==> src/rtl/pipe_fetch_unit_if.sv <==
// Fetch-stage bundle: instruction memory port plus the
// decode-facing instruction stream and redirect controls.
interface pipe_fetch_unit_if #(
  parameter int DW    = 32,
  parameter int AW    = 11,
  parameter int DEPTH = 4
);
  logic [AW-1:0]              i_addr;
  logic                       im_oen;
  logic [DW-1:0]              ir;
  logic                       stall;
  logic                       redirect;
  logic [AW-1:0]              redirect_pc;
  logic [DW-1:0]              inst;
  logic [AW-1:0]              inst_pc;
  logic                       inst_valid;
  logic [$clog2(DEPTH+1)-1:0] count;

  modport master (
    output i_addr, im_oen,
    output inst, inst_pc, inst_valid, count,
    input  ir, stall, redirect, redirect_pc
  );

  modport slave (
    input  i_addr, im_oen,
    input  inst, inst_pc, inst_valid, count,
    output ir, stall, redirect, redirect_pc
  );
endinterface

==> src/rtl/pipe_fetch_unit.sv <==
// Instruction fetch stage: credit-based issue to a fixed-latency
// memory, prefetch FIFO towards decode, flush on redirect.
module pipe_fetch_unit #(
  parameter int              DW       = 32,
  parameter int              AW       = 11,
  parameter int              DEPTH    = 4,
  parameter int              MEM_LAT  = 1,
  parameter logic [AW-1:0]   RESET_PC = '0,
  parameter logic [DW-1:0]   NOP      = '0
) (
  input logic               clk,
  input logic               rst_n,
  pipe_fetch_unit_if.master bus
);
  localparam int CW = $clog2(DEPTH + 1);
  localparam int PW = $clog2(DEPTH);
  localparam int OW = $clog2(DEPTH + MEM_LAT + 1);

  typedef struct packed {
    logic          v;
    logic [AW-1:0] pc;
  } slot_t;

  logic [AW-1:0]        fpc;
  logic [AW-1:0]        addr_q;
  logic                 oen_q;
  slot_t [MEM_LAT-1:0]  pipe;
  logic [DW-1:0]        fifo_d  [DEPTH];
  logic [AW-1:0]        fifo_pc [DEPTH];
  logic [PW-1:0]        rd;
  logic [PW-1:0]        wr;
  logic [CW-1:0]        cnt;
  logic [OW-1:0]        inflight;
  logic [OW-1:0]        occ;
  logic                 valid;
  logic                 push;
  logic                 pop;
  logic                 issue;

  always_comb begin
    inflight = '0;
    for (int i = 0; i < MEM_LAT; i++)
      inflight = inflight + OW'(pipe[i].v);
  end

  assign valid = cnt != '0;
  assign pop   = valid && !bus.stall;
  assign push  = pipe[MEM_LAT-1].v;

  // A head leaving this edge frees its credit immediately,
  // which keeps DEPTH = MEM_LAT+1 bubble-free.
  assign occ   = OW'(cnt) + inflight - OW'(pop);
  assign issue = occ < OW'(DEPTH);

  always_ff @(posedge clk) begin
    if (!rst_n) begin
      fpc    <= RESET_PC;
      addr_q <= '0;
      oen_q  <= 1'b1;
      pipe   <= '0;
      rd     <= '0;
      wr     <= '0;
      cnt    <= '0;
    end else if (bus.redirect) begin
      fpc    <= bus.redirect_pc;
      oen_q  <= 1'b1;
      pipe   <= '0;
      rd     <= '0;
      wr     <= '0;
      cnt    <= '0;
    end else begin
      if (issue) begin
        addr_q <= fpc;
        oen_q  <= 1'b0;
        fpc    <= fpc + 1'b1;
      end else begin
        oen_q  <= 1'b1;
      end
      pipe[0] <= '{v: issue, pc: fpc};
      for (int i = 1; i < MEM_LAT; i++)
        pipe[i] <= pipe[i-1];
      if (push) wr <= wr + 1'b1;
      if (pop)  rd <= rd + 1'b1;
      cnt <= cnt + CW'(push) - CW'(pop);
    end
  end

  always_ff @(posedge clk) begin
    if (rst_n && !bus.redirect && push) begin
      fifo_d[wr]  <= bus.ir;
      fifo_pc[wr] <= pipe[MEM_LAT-1].pc;
    end
  end

  always_ff @(posedge clk) begin
    if (rst_n && !bus.redirect && push && !pop)
      assert (cnt < CW'(DEPTH));
  end

  assign bus.i_addr     = addr_q;
  assign bus.im_oen     = oen_q;
  assign bus.inst_valid = valid;
  assign bus.inst       = valid ? fifo_d[rd] : NOP;
  assign bus.inst_pc    = valid ? fifo_pc[rd] : '0;
  assign bus.count      = cnt;
endmodule

==> src/flat_wrapper.sv <==
// flat-port wrapper written by rule: the top's interface ports become plain ports
module pipe_fetch_unit_flat 
#(
  parameter int              DW       = 32,
  parameter int              AW       = 11,
  parameter int              DEPTH    = 4,
  parameter int              MEM_LAT  = 1,
  parameter logic [AW-1:0]   RESET_PC = '0,
  parameter logic [DW-1:0]   NOP      = '0
)
  (clk, rst_n, bus_i_addr, bus_im_oen, bus_inst, bus_inst_pc, bus_inst_valid, bus_count, bus_ir, bus_stall, bus_redirect, bus_redirect_pc);
  pipe_fetch_unit_if #(.DW(DW), .AW(AW), .DEPTH(DEPTH)) bus_i ();
  input logic clk;
  input logic rst_n;
  output wire logic [$bits(bus_i.i_addr)-1:0] bus_i_addr;
  output wire logic [$bits(bus_i.im_oen)-1:0] bus_im_oen;
  output wire logic [$bits(bus_i.inst)-1:0] bus_inst;
  output wire logic [$bits(bus_i.inst_pc)-1:0] bus_inst_pc;
  output wire logic [$bits(bus_i.inst_valid)-1:0] bus_inst_valid;
  output wire logic [$bits(bus_i.count)-1:0] bus_count;
  input wire logic [$bits(bus_i.ir)-1:0] bus_ir;
  input wire logic [$bits(bus_i.stall)-1:0] bus_stall;
  input wire logic [$bits(bus_i.redirect)-1:0] bus_redirect;
  input wire logic [$bits(bus_i.redirect_pc)-1:0] bus_redirect_pc;
  assign bus_i_addr = bus_i.i_addr;
  assign bus_im_oen = bus_i.im_oen;
  assign bus_inst = bus_i.inst;
  assign bus_inst_pc = bus_i.inst_pc;
  assign bus_inst_valid = bus_i.inst_valid;
  assign bus_count = bus_i.count;
  assign bus_i.ir = bus_ir;
  assign bus_i.stall = bus_stall;
  assign bus_i.redirect = bus_redirect;
  assign bus_i.redirect_pc = bus_redirect_pc;
  pipe_fetch_unit #(.DW(DW), .AW(AW), .DEPTH(DEPTH), .MEM_LAT(MEM_LAT), .RESET_PC(RESET_PC), .NOP(NOP)) u_core (.clk(clk), .rst_n(rst_n), .bus(bus_i));
endmodule
==> config.mk <==
export PLATFORM = asap7
export DESIGN_NAME = pipe_fetch_unit_flat
export DESIGN_NICKNAME = d
export VERILOG_FILES = /design/src/rtl/pipe_fetch_unit_if.sv /design/src/rtl/pipe_fetch_unit.sv /design/src/flat_wrapper.sv
export SDC_FILE = /design/constraint.sdc
export NUM_CORES = 1
export LEC_CHECK = 0
export BUFFER_PORTS_ARGS = -buffer_cell BUFx2_ASAP7_75t_R
export CORE_MARGIN = 1
export CORE_UTILIZATION = 54
export CORNER = BC
export CTS_BUF_LIST = BUFx16f_ASAP7_75t_R
export CTS_CLUSTER_SIZE = 24
export DETAILED_ROUTE_END_ITERATION = 12
export PLACE_DENSITY_LB_ADDON = 0.2
export SYNTH_ARGS = -nofsm -noshare
export SYNTH_HDL_FRONTEND = slang
export SYNTH_SLANG_ARGS = --single-unit
==> constraint.sdc <==
# times in ps, capacitances in fF
create_clock -name clk -period 660 [get_ports clk]
set_input_delay 99 -clock clk [delete_from_list [all_inputs] [get_ports clk]]
set_output_delay 99 -clock clk [all_outputs]
set_load 10 [all_outputs]
==> results by group, run 1 <==
Outcome
  • Status: complete, no violations

Flow run
  • Max-cap violations: 0

Route
  • Via density per instance: 7.16
  • Router iterations before antenna repair: 4
  • Drt first-iter violations: 180
  • WL final: around 2500 um
  • DRC errors left: 0
  • Vias post-DR: 9,051
  • Per-cell routed wire length: 2.00 um
  • Final ANT Viol Nets: 0

Final layout
  • Most common cell after layout, fill and taps aside: DFFHQNx1
  • Util after Layout: 0.586
  • # fillers: between 1,000 and 1,500
  • Multi-input gate area: roughly 67 um^2
  • Most frequent cells in the layout: 215 x DFFHQNx1, 120 x INVx1, 114 x NAND2x1, 113 x AO21x1, 105 x BUFx2
  • Diodes inserted: 0
  • Final Non-Filler Cells: around 1,300
  • Nets@finish: approximately 1,200
  • Area growth syn-to-layout: 6.25%
  • Reg area: 63.0 um^2
  • Fraction of layout cells with a size suffix above 1: 0.370

Critical path
  • Setup Crit Path Kind: flop to output pin
  • Reg2Reg Setup Slack: approximately 370 ps
  • WP data arrival: 338 ps
  • Worst path bufs/invs: 2
  • CP endpoint kind: output pin
  • Worst-path maximum fanout: around 110
  • Worst reg2reg path depth: 8
  • Worst flop-to-flop path endpoint: u_core.bus.i_addr[7]
  • Reg-to-reg startpoint: u_core.bus.count[1]
  • Crit-path cells: BUFx6f, OA211x2, OA21x2, BUFx2
  • Crit path largest cell delay: between 90 and 100 ps
  • CP max stage cell: DFFHQNx3
  • CP top delay family: flip-flops
  • CP startpoint kind: flop
  • Required @ worst endpoint: 561 ps

STA
  • Setup violators final: 0
  • Final worst-path cycle share: 0.662
  • Worst Clk Skew: 4.66 ps
  • Worst-Margin Slew: ~270 ps
  • Post-layout min period: ~440 ps
  • RSZ-0062 raised after global routing: false
  • Setup TNS: 0 ps
  • Rel. slew slack: 0.154
  • Fmax: ~2300 MHz
  • Final Max Tran Viols: 0
  • Final Hold Viols: 0

Worst hold path
  • Hold Startpoint: u_core.fifo_pc[1][5]
  • Hold Path Depth: 1
  • Worst min-delay path category: flop to flop
  • Hold Path End: u_core.fifo_pc[1][5]

CTS
  • Clk sinks: 216
  • Cts repair resizes: 0
  • Clock root buffer: BUFx16f
  • Clock buffer count from CTS: 13
  • Clock tree buffer depth: 3
  • Post CTS Setup Buffer Count: 0
  • H-tree levels: 1
  • Clk slew on worst S/H paths: roughly 14 ps
  • CTS Hold Bufs: 0
  • TritonCTS clock tree: done
  • Clock Latency Late Sink: approximately 52 ps

GRT
  • First-pass GRT wire length: around 4000 um
  • Gr ovfl total: 0
  • Largest net degree at the start of global routing: about 120
  • Vias in the first global route: between 8,000 and 9,000
  • Overall routing resource usage: 0.0910

Yosys
  • Post-synthesis compound-gate area fraction: 0.243
  • Post-synthesis simple-gate area fraction: 0.213
  • YS warnings: 1
  • Mean post-synth cell area: 0.130 um^2
  • Post-Syn Area: approximately 140 um^2
  • XOR/XNOR Fraction of Synth Area: 0.0104
  • Synthesized instance count: between 1,000 and 1,500
  • Synth Register Bits: between 200 and 250
  • Adder-cell area share of the yosys netlist: 0.00143
  • Largest family of logic cells by synthesized area: compound AO/OA/AOI/OAI gates
  • Post-synth top area share: 0.442
  • Yosys top cell by area: DFFHQNx1
  • Synth Net Count: 1,147
  • Seq/Total Area, Yosys: 0.442
  • Main area contributors after synthesis: DFFHQNx1 44%, OA211x2 7.9%, NAND2x1 7.0%
  • Netlist cell types: 35

Placed design
  • Placed Instances: around 1,200
  • DPL Wire Length: about 1500 um
  • IO Port Bufs: ~110
  • Gp weighted congestion: 0.534

Power and ir drop
  • Leakage power: roughly 100 nW
  • Peak supply drop: 4.85 mV
  • Pwr/cell area: around 9000 mW/mm^2

Floorplanning
  • DIE WIDTH: approximately 18 um
  • Ports: between 100 and 150
  • Initial Util: 0.552
  • Die area: about 330 um^2
  • Die Span Y: 18.2 um
  • Core area: 258 um^2
  • FP Rows: 59
-- power breakdown --
part	switching [W]	internal, W	total, W
Sequential	0.0000570	0.000611	0.000668
Combinational	0.000159	0.000176	0.000335
Clock	0.000174	0.000185	0.000359
Total	0.000391	0.000972	0.00136
-- synthesized netlist by cell type --
library cell  instances
OA31x2                1
DFFHQNx1            216
BUFx6f                4
XOR2x2                2
FAx1                  1
XNOR2x2               4
AND4x1                4
OA211x2              97
NOR2x1               68
BUFx12f               4
AND5x1                3
AO32x1                3
OAI21x1               2
AOI21x1              25
AO22x2                1
INVx2                 2
BUFx3                22
AO21x2               18
AO221x1               4
XNOR2x1               3
INVx1               118
NOR3x1                1
OA21x2               69
AND5x2                2
OR3x1                18
AO21x1              113
BUFx4f                3
NAND2x1             114
AND3x1               21
NOR2x2                1
AND2x2               98
OR2x2                 1
BUFx2                48
AO22x1                1
OR4x1                 7
-- worst register-to-register path, stage by stage (launching register included) --
cell and delay [ps]:
DFFHQNx1 53, AND3x1 31, OR3x1 29, AOI21x1 16, FAx1 24, XNOR2x1 24, XNOR2x2 43, AND2x2 34
OA211x2 25
-- stage by stage --
step                      setup WS [ps]  hold slack, ps  power (W)  cell area, um^2
after floorplan                     364            36.5   0.000975              142
after global placement              280            37.3    0.00102              147
after detailed placement            275            37.6    0.00102              147
after CTS                           229            37.9    0.00137              151
after global routing                224            38.5    0.00140              151
final                               223            37.5    0.00136              151
-- cell type report --
| cell class | count | area share |
|---|---|---|
| multi-input combinational | 682 | 0.441 |
| sequential | 216 | 0.417 |
| timing repair buffer | 109 | 0.0533 |
| inverter | 120 | 0.0349 |
| clock buffer | 13 | 0.0276 |
| tap | 118 | 0.0227 |
| clock inverter | 6 | 0.00386 |
-- layer usage --
metal  GRT usage  wire (um)  vias to the layer above
M1             -          -                     3702
M2         0.218       1030                     4895
M3         0.186       1220                      368
M4        0.0189        198                       86
M5        0.0202         79                        0
M6             0          0                        0
M7             0          0                        -
-- state kept, by name, summed over array words and instances, names as in the netlist, named ones only --
register / count
u_core.bus.im_oen: 1
u_core.pipe: 11
u_core.bus.i_addr: 11
u_core.fpc: 11
u_core.fifo_pc: 44
u_core.fifo_d: 128
u_core.wr: 2
u_core.bus.count: 3
u_core.push: 1
u_core.rd: 2
-- worst max-delay path by stage --
| stage | startpoint | endpoint | cells after the start |
|---|---|---|---|
| floorplan | bus_stall | u_core.bus.i_addr[10] | 9 |
| global placement | bus_redirect | u_core.fifo_d[1][14] | 5 |
| detailed placement | bus_redirect | u_core.fifo_d[1][14] | 5 |
| CTS | flop | bus_inst[3] | 4 |
| global route | flop | bus_inst[5] | 4 |
| finish | flop | bus_inst[5] | 4 |
-- cell families (layout without fill, tap and decap cells) --
logic type      count (synthesis)  in the layout
buf+inv                       201            248
simple gates                  338            338
flops                         216            216
fa+ha+maj                       1              1
xor+xnor                        9              9
compound gates                334            334
Power figures use the tool's default switching activity.
==> inputs of run 2 (changes only) <==
==> constraint.sdc (replaced) <==
# times in ps, capacitances in fF
create_clock -name clk -period 350 [get_ports clk]
set_input_delay 52.5 -clock clk [delete_from_list [all_inputs] [get_ports clk]]
set_output_delay 52.5 -clock clk [all_outputs]
set_load 10 [all_outputs]
==> run 2 against run 1 <==
Compared with the run above: critical endpoint is now bus_inst[8]; final cell count is 1.1% higher; sequential power rose by 89%; hold slack worse by 21 ps; largest cell class unchanged.
==> results by group, run 2 (synthesized netlist as in run 1, its figures left out) <==
Final layout
  • Most common cell after layout, fill and taps aside: DFFHQNx1 (unchanged)
  • Max reg flops: 128 (unchanged)
  • Top reg by flops: u_core.fifo_d (unchanged)
  • Area growth syn-to-layout: 7.23% (was 6.25%)
  • Biggest regs: u_core.fifo_d: 128 flops, u_core.fifo_pc: 44 flops (unchanged)
  • Nets@finish: 1,203 (was 1,190)
  • Final Non-Filler Cells: 1,278 (was 1,264)
  • Most frequent cells in the layout: 215 x DFFHQNx1, 120 x INVx1, 114 x NAND2x1, 113 x AO21x1, 105 x BUFx2 (unchanged)
  • Util after Layout: 0.592 (was 0.586)
  • Fraction of layout cells with a size suffix above 1: 0.378 (was 0.370)
  • Diodes inserted: 0 (unchanged)

CTS
  • Post CTS Setup Buffer Count: 0 (unchanged)
  • Clock root buffer: BUFx16f (unchanged)
  • TritonCTS clock tree: done (unchanged)
  • Clock tree buffer depth: 3 (unchanged)
  • Clock Latency Late Sink: 51 ps (was 52 ps)
  • Clk sinks: 216 (unchanged)
  • H-tree levels: 1 (unchanged)
  • Clock buffer count from CTS: 13 (unchanged)
  • CTS Hold Bufs: 0 (unchanged)
  • Cts repair resizes: 0 (unchanged)
  • Clk slew on worst S/H paths: 16 ps (was 14 ps)

Route
  • Vias post-DR: 9,113 (was 9,051)
  • Per-cell routed wire length: 2.02 um (was 2.00 um)
  • Final ANT Viol Nets: 0 (unchanged)
  • Via density per instance: 7.13 (was 7.16)
  • Router iterations before antenna repair: 3 (was 4)
  • WL final: 2580 um (was 2520 um)
  • DRC errors left: 0 (unchanged)
  • Drt first-iter violations: 282 (was 180)

Critical path
  • Worst path bufs/invs: 2 (unchanged)
  • CP top delay family: compound AO/OA/AOI/OAI gates (was flip-flops)
  • Required @ worst endpoint: 298 ps (was 561 ps)
  • Worst flop-to-flop path endpoint: u_core.bus.i_addr[2] (was u_core.bus.i_addr[7])
  • Worst reg2reg path depth: 8 (unchanged)
  • CP startpoint kind: flop (unchanged)
  • Crit path largest cell delay: 57 ps (was 93 ps)
  • CP endpoint kind: output pin (unchanged)
  • Reg2Reg Setup Slack: 67 ps (was 373 ps)
  • CP max stage cell: OA211x2 (was DFFHQNx3)
  • Worst-path maximum fanout: 104 (was 114)
  • Worst setup endpoint: bus_inst[8] (was bus_inst[5])
  • Crit-path cells: BUFx6f, OA211x2, OA21x2, BUFx2 (unchanged)
  • WP data arrival: 293 ps (was 338 ps)
  • Reg-to-reg startpoint: u_core.bus.count[1] (unchanged)
  • Crit path depth: 4 (unchanged)
  • Setup Crit Path Kind: flop to output pin (unchanged)

GRT
  • Most used routing layer: M2 (unchanged)
  • Gr ovfl total: 0 (unchanged)
  • Overall routing resource usage: 0.0935 (was 0.0910)
  • Vias in the first global route: 8,511 (was 8,204)
  • GR Layer Usage M4: 0.0203 (was 0.0189)
  • Largest net degree at the start of global routing: 105 (was 115)
  • First-pass GRT wire length: 4100 um (was 4000 um)
  • GR Util M2: 0.220 (was 0.218)
  • Global Route M3 Usage: 0.195 (was 0.186)

Floorplanning
  • Die area: 333 um^2 (unchanged)
  • DIE WIDTH: 18.2 um (unchanged)
  • Ports: 106 (unchanged)
  • Die Span Y: 18.2 um (unchanged)
  • Initial Util: 0.552 (unchanged)
  • FP Rows: 59 (unchanged)
  • Core area: 258 um^2 (unchanged)

Placed design
  • IO Port Bufs: 105 (unchanged)
  • Placed Instances: 1,258 (was 1,245)
  • DPL Wire Length: 1570 um (was 1540 um)
  • Gp weighted congestion: 0.535 (was 0.534)

Power and ir drop
  • Pwr/cell area: 16,900 mW/mm^2 (was 9010 mW/mm^2)
  • Sw Ratio: 0.283 (was 0.287)
  • Clock Power Share: 0.270 (was 0.263)
  • Share of total power in sequential cells: 0.488 (was 0.491)
  • Net Sw Power: 0.000732 W (was 0.000391 W)
  • Gate power share: 0.242 (was 0.246)
  • Pint: 0.00185 W (was 0.000972 W)
  • Peak supply drop: 9.82 mV (was 4.85 mV)
  • Leakage power: 106 nW (was 104 nW)

STA
  • Final Hold Viols: 0 (unchanged)
  • Worst Clk Skew: 3.96 ps (was 4.66 ps)
  • RSZ-0062 raised after global routing: false (unchanged)
  • Final Max Tran Viols: 0 (unchanged)
  • Final worst-path cycle share: 0.986
  • Rel. slew slack: 0.330 (was 0.154)
  • Post-layout min period: between 300 and 400 ps
  • Worst-Margin Slew: 214 ps (was 271 ps)
  • Setup TNS: 0 ps (unchanged)
  • Setup violators final: 0 (unchanged)
  • Fmax: approximately 2900 MHz

Outcome
  • Status: complete, no violations (unchanged)

Worst hold path
  • Worst min-delay path category: primary input to flop (was flop to flop)

Flow run
  • Max-cap violations: 0 (unchanged)
[run 2: final cells by class]
type,instances,area (um^2)
fill,1410,105
multi-input combinational,682,66.7
sequential,216,63.0
timing repair buffer,122,9.37
inverter,120,5.28
clock buffer,14,4.49
tap,118,3.44
clock inverter,6,0.350
[run 2: worst min path at each step]
stage	from	to	slack (ps)	depth (start not counted)
final	bus_ir[1]	u_core.fifo_d[1][1]	16	2
after floorplan	u_core.fifo_pc[0][0]	u_core.fifo_pc[0][0]	37	1
after global routing	bus_ir[1]	u_core.fifo_d[1][1]	13	2
after global placement	u_core.fifo_pc[1][6]	u_core.fifo_pc[1][6]	37	1
after detailed placement	u_core.fifo_pc[0][8]	u_core.fifo_pc[0][8]	37	1
after CTS	bus_ir[3]	u_core.fifo_d[0][3]	14	2
[run 2: layer usage]
layer / routed length, um / share of wire
M7: 0 / 0
M6: 0 / 0
M5: 78 / 0.030
M4: 190 / 0.074
M3: 1270 / 0.49
M2: 1040 / 0.40
[run 2: worst reg2reg max path, stage by stage, from the launching register on]
cell	delay, ps
DFFHQNx1	52
AND3x1	31
OR3x1	29
AOI21x1	16
FAx1	24
XNOR2x1	23
XNOR2x2	43
AND2x2	34
OA211x2	25
[run 2: power groups by stage]
stage / clock network (W) / logic (W) / registers (W)
2_1_floorplan: 0 / 0.000555 / 0.00128
3_3_place_gp: 0 / 0.000621 / 0.00129
3_5_place_dp: 0 / 0.000624 / 0.00129
4_1_cts: 0.000706 / 0.000627 / 0.00126
5_1_grt: 0.000731 / 0.000651 / 0.00127
6_report: 0.000698 / 0.000624 / 0.00126
[run 2: stage by stage]
step                setup slack, ps  hold slack [ps]  cell area [um^2]  power, W
finish                         4.73             16.0               153   0.00258
global route                   23.1             13.3               153   0.00265
CTS                            39.5             14.3               153   0.00260
detailed placement             62.3             37.5               148   0.00192
global placement               64.8             37.2               148   0.00191
floorplan                      73.2             36.5               142   0.00184
==> inputs of run 3 (changes only) <==
--- a/config.mk
+++ b/config.mk
@@ -6,7 +6,7 @@
 export NUM_CORES = 1
 export LEC_CHECK = 0
 export BUFFER_PORTS_ARGS = -buffer_cell BUFx2_ASAP7_75t_R
-export CORE_MARGIN = 1
+export CORE_MARGIN = 3
 export CORE_UTILIZATION = 54
 export CORNER = BC
 export CTS_BUF_LIST = BUFx16f_ASAP7_75t_R
==> run 3 against run 2 <==
Compared with the run above: setup slack improved by 20 ps; sequential share of layout area barely moved; hold slack better by 1.5 ps; wire length rose by 7.8%; count of clock-buffer cells in the layout unchanged; critical path depth did not move; clock skew up 1.2 ps; critical path type unchanged; power up 0.38%.
==> results by group, run 3 (synthesized netlist as in run 1, its figures left out) <==
CTS
  • Clock Latency Late Sink: 53 ps (was 51 ps)
  • TritonCTS clock tree: done (unchanged)
  • Post CTS Setup Buffer Count: 0 (unchanged)
  • Clk slew on worst S/H paths: 14 ps (was 16 ps)
  • Clock tree buffer depth: 3 (unchanged)
  • Clock root buffer: BUFx16f (unchanged)
  • Clk sinks: 216 (unchanged)
  • Clock buffer count from CTS: 13 (unchanged)
  • Cts repair resizes: 0 (unchanged)
  • CTS Hold Bufs: 0 (unchanged)
  • H-tree levels: 1 (unchanged)

Power and ir drop
  • Net Sw Power: 0.000739 W (was 0.000732 W)
  • Pwr/cell area: 17,000 mW/mm^2 (was 16,900 mW/mm^2)
  • Clock Power Share: 0.272 (was 0.270)
  • Sw Ratio: 0.285 (was 0.283)
  • Leakage power: 106 nW (about the same)
  • Gate power share: 0.241 (was 0.242)
  • Share of total power in sequential cells: 0.487 (was 0.488)
  • Peak supply drop: 10.5 mV (was 9.82 mV)
  • Pint: 0.00185 W (about the same)

Floorplanning
  • Ports: 106 (unchanged)
  • Core area: 258 um^2 (unchanged)
  • Die Span Y: 22.2 um (was 18.2 um)
  • Die area: 494 um^2 (was 333 um^2)
  • FP Rows: 59 (unchanged)
  • DIE WIDTH: 22.2 um (was 18.2 um)
  • Initial Util: 0.552 (unchanged)

STA
  • Worst-Margin Slew: 141 ps (was 214 ps)
  • Final worst-path cycle share: 0.928 (was 0.986)
  • Setup violators final: 0 (unchanged)
  • Rel. slew slack: 0.559 (was 0.330)
  • RSZ-0062 raised after global routing: false (unchanged)
  • Setup TNS: 0 ps (unchanged)
  • Final Hold Viols: 0 (unchanged)
  • Final Max Tran Viols: 0 (unchanged)
  • Worst Clk Skew: 5.14 ps (was 3.96 ps)
  • Fmax: 3080 MHz (was 2900 MHz)
  • Post-layout min period: 325 ps (was 345 ps)

Route
  • DRC errors left: 0 (unchanged)
  • M4 WL: 247 um (was 190 um)
  • WL M3: 1320 um (was 1270 um)
  • Drt first-iter violations: 187 (was 282)
  • Vias post-DR: 8,976 (was 9,113)
  • Via density per instance: 7.03 (was 7.13)
  • Wl on M2: 1090 um (was 1040 um)
  • WL final: 2780 um (was 2580 um)
  • Per-cell routed wire length: 2.18 um (was 2.02 um)
  • Final ANT Viol Nets: 0 (unchanged)
  • Router iterations before antenna repair: 4 (was 3)

Final layout
  • Most frequent cells in the layout: 215 x DFFHQNx1, 120 x INVx1, 114 x NAND2x1, 113 x AO21x1, 105 x BUFx2 (unchanged)
  • Fraction of layout cells with a size suffix above 1: 0.377 (was 0.378)
  • Max reg flops: 128 (unchanged)
  • Top reg by flops: u_core.fifo_d (unchanged)
  • Diodes inserted: 0 (unchanged)
  • Biggest regs: u_core.fifo_d: 128 flops, u_core.fifo_pc: 44 flops (unchanged)
  • Post-route cell area: 153 um^2 (about the same)
  • Most common cell after layout, fill and taps aside: DFFHQNx1 (unchanged)
  • # fillers: 1,387 (was 1,410)
  • Nets@finish: 1,200 (was 1,203)
  • Area growth syn-to-layout: 7.31% (was 7.23%)

Critical path
  • CP endpoint kind: output pin (unchanged)
  • Required @ worst endpoint: 298 ps (about the same)
  • WP data arrival: 272 ps (was 293 ps)
  • CP startpoint kind: flop (unchanged)
  • Worst-path maximum fanout: 92 (was 104)
  • Setup Crit Path Kind: flop to output pin (unchanged)

GRT
  • Vias in the first global route: 8,246 (was 8,511)
  • Gr ovfl total: 0 (unchanged)
  • First-pass GRT wire length: 4320 um (was 4100 um)
  • Largest net degree at the start of global routing: 93 (was 105)
  • Overall routing resource usage: 0.0649 (was 0.0935)

Placed design
  • IO Port Bufs: 105 (unchanged)
  • DPL Wire Length: 1800 um (was 1570 um)
  • Gp weighted congestion: 0.517 (was 0.535)
  • Cell area after placement: 148 um^2 (about the same)

Flow run
  • Max-cap violations: 0 (unchanged)

Outcome
  • Status: complete, no violations (unchanged)

Worst hold path
  • Worst min-delay path category: primary input to flop (unchanged)
==> run 3: changes by cell type in the layout (fill, tap and decap cells not counted), sizes merged <==
cell and change:
BUF -3, INV +1
==> run 3: final timing paths <==
check / from / endpoint / cells after the start / slack (ps)
worst max-delay path: flop / bus_inst[6] / 4 / 25
worst min-delay path: bus_ir[27] / u_core.fifo_d[0][27] / 2 / 18
worst max register to register: u_core.bus.count[1] / u_core.bus.i_addr[8] / 8 / 66
worst min register to register: u_core.fifo_pc[1][9] / u_core.fifo_pc[1][9] / 1 / 37
==> run 3: stage by stage <==
step | utilization | worst slack, ps | hold slack, ps | std cells | total power [W]
after floorplan | - | 73.2 | 36.5 | 1099 | 0.00184
after global placement | 0.573 | 64.8 | 37.2 | 1255 | 0.00192
after detailed placement | 0.573 | 61.9 | 37.6 | 1255 | 0.00192
after CTS | 0.592 | 39.5 | 14.7 | 1276 | 0.00261
after global routing | 0.592 | 24.5 | 13.3 | 1276 | 0.00266
final | 0.592 | 25.2 | 17.5 | 1276 | 0.00259
==> run 3: cell type report <==
| cell class | instances | area, um^2 | share of cell area |
|---|---|---|---|
| multi-input combinational | 682 | 66.7 | 0.437 |
| sequential | 216 | 63.0 | 0.412 |
| timing repair buffer | 119 | 9.40 | 0.0616 |
| inverter | 120 | 5.28 | 0.0345 |
| clock buffer | 14 | 4.49 | 0.0294 |
| tap | 118 | 3.44 | 0.0225 |
| clock inverter | 7 | 0.437 | 0.00286 |
==> run 3: routing by layer <==
metal / GRT usage / vias to the layer above / part of all wire
M7: 0 / - / 0
M6: 0 / 0 / 0
M5: 0.0167 / 0 / 0.041
M4: 0.0239 / 79 / 0.089
M3: 0.132 / 356 / 0.48
M2: 0.142 / 4817 / 0.39
M1: - / 3724 / -
==> run 3: power groups by stage <==
stage          sequential, W  combinational [W]  clock, W
3_5_place_dp         0.00129           0.000628         0
3_3_place_gp         0.00129           0.000624         0
6_report             0.00126           0.000625  0.000706
5_1_grt              0.00127           0.000654  0.000737
4_1_cts              0.00126           0.000630  0.000714
2_1_floorplan        0.00128           0.000555         0
==> run 3: worst max-delay path, stage by stage, from the launching register on <==
cell and delay (ps):
DFFHQNx3 65, BUFx24 35, OA211x2 43, OA21x2 17, BUFx2 24
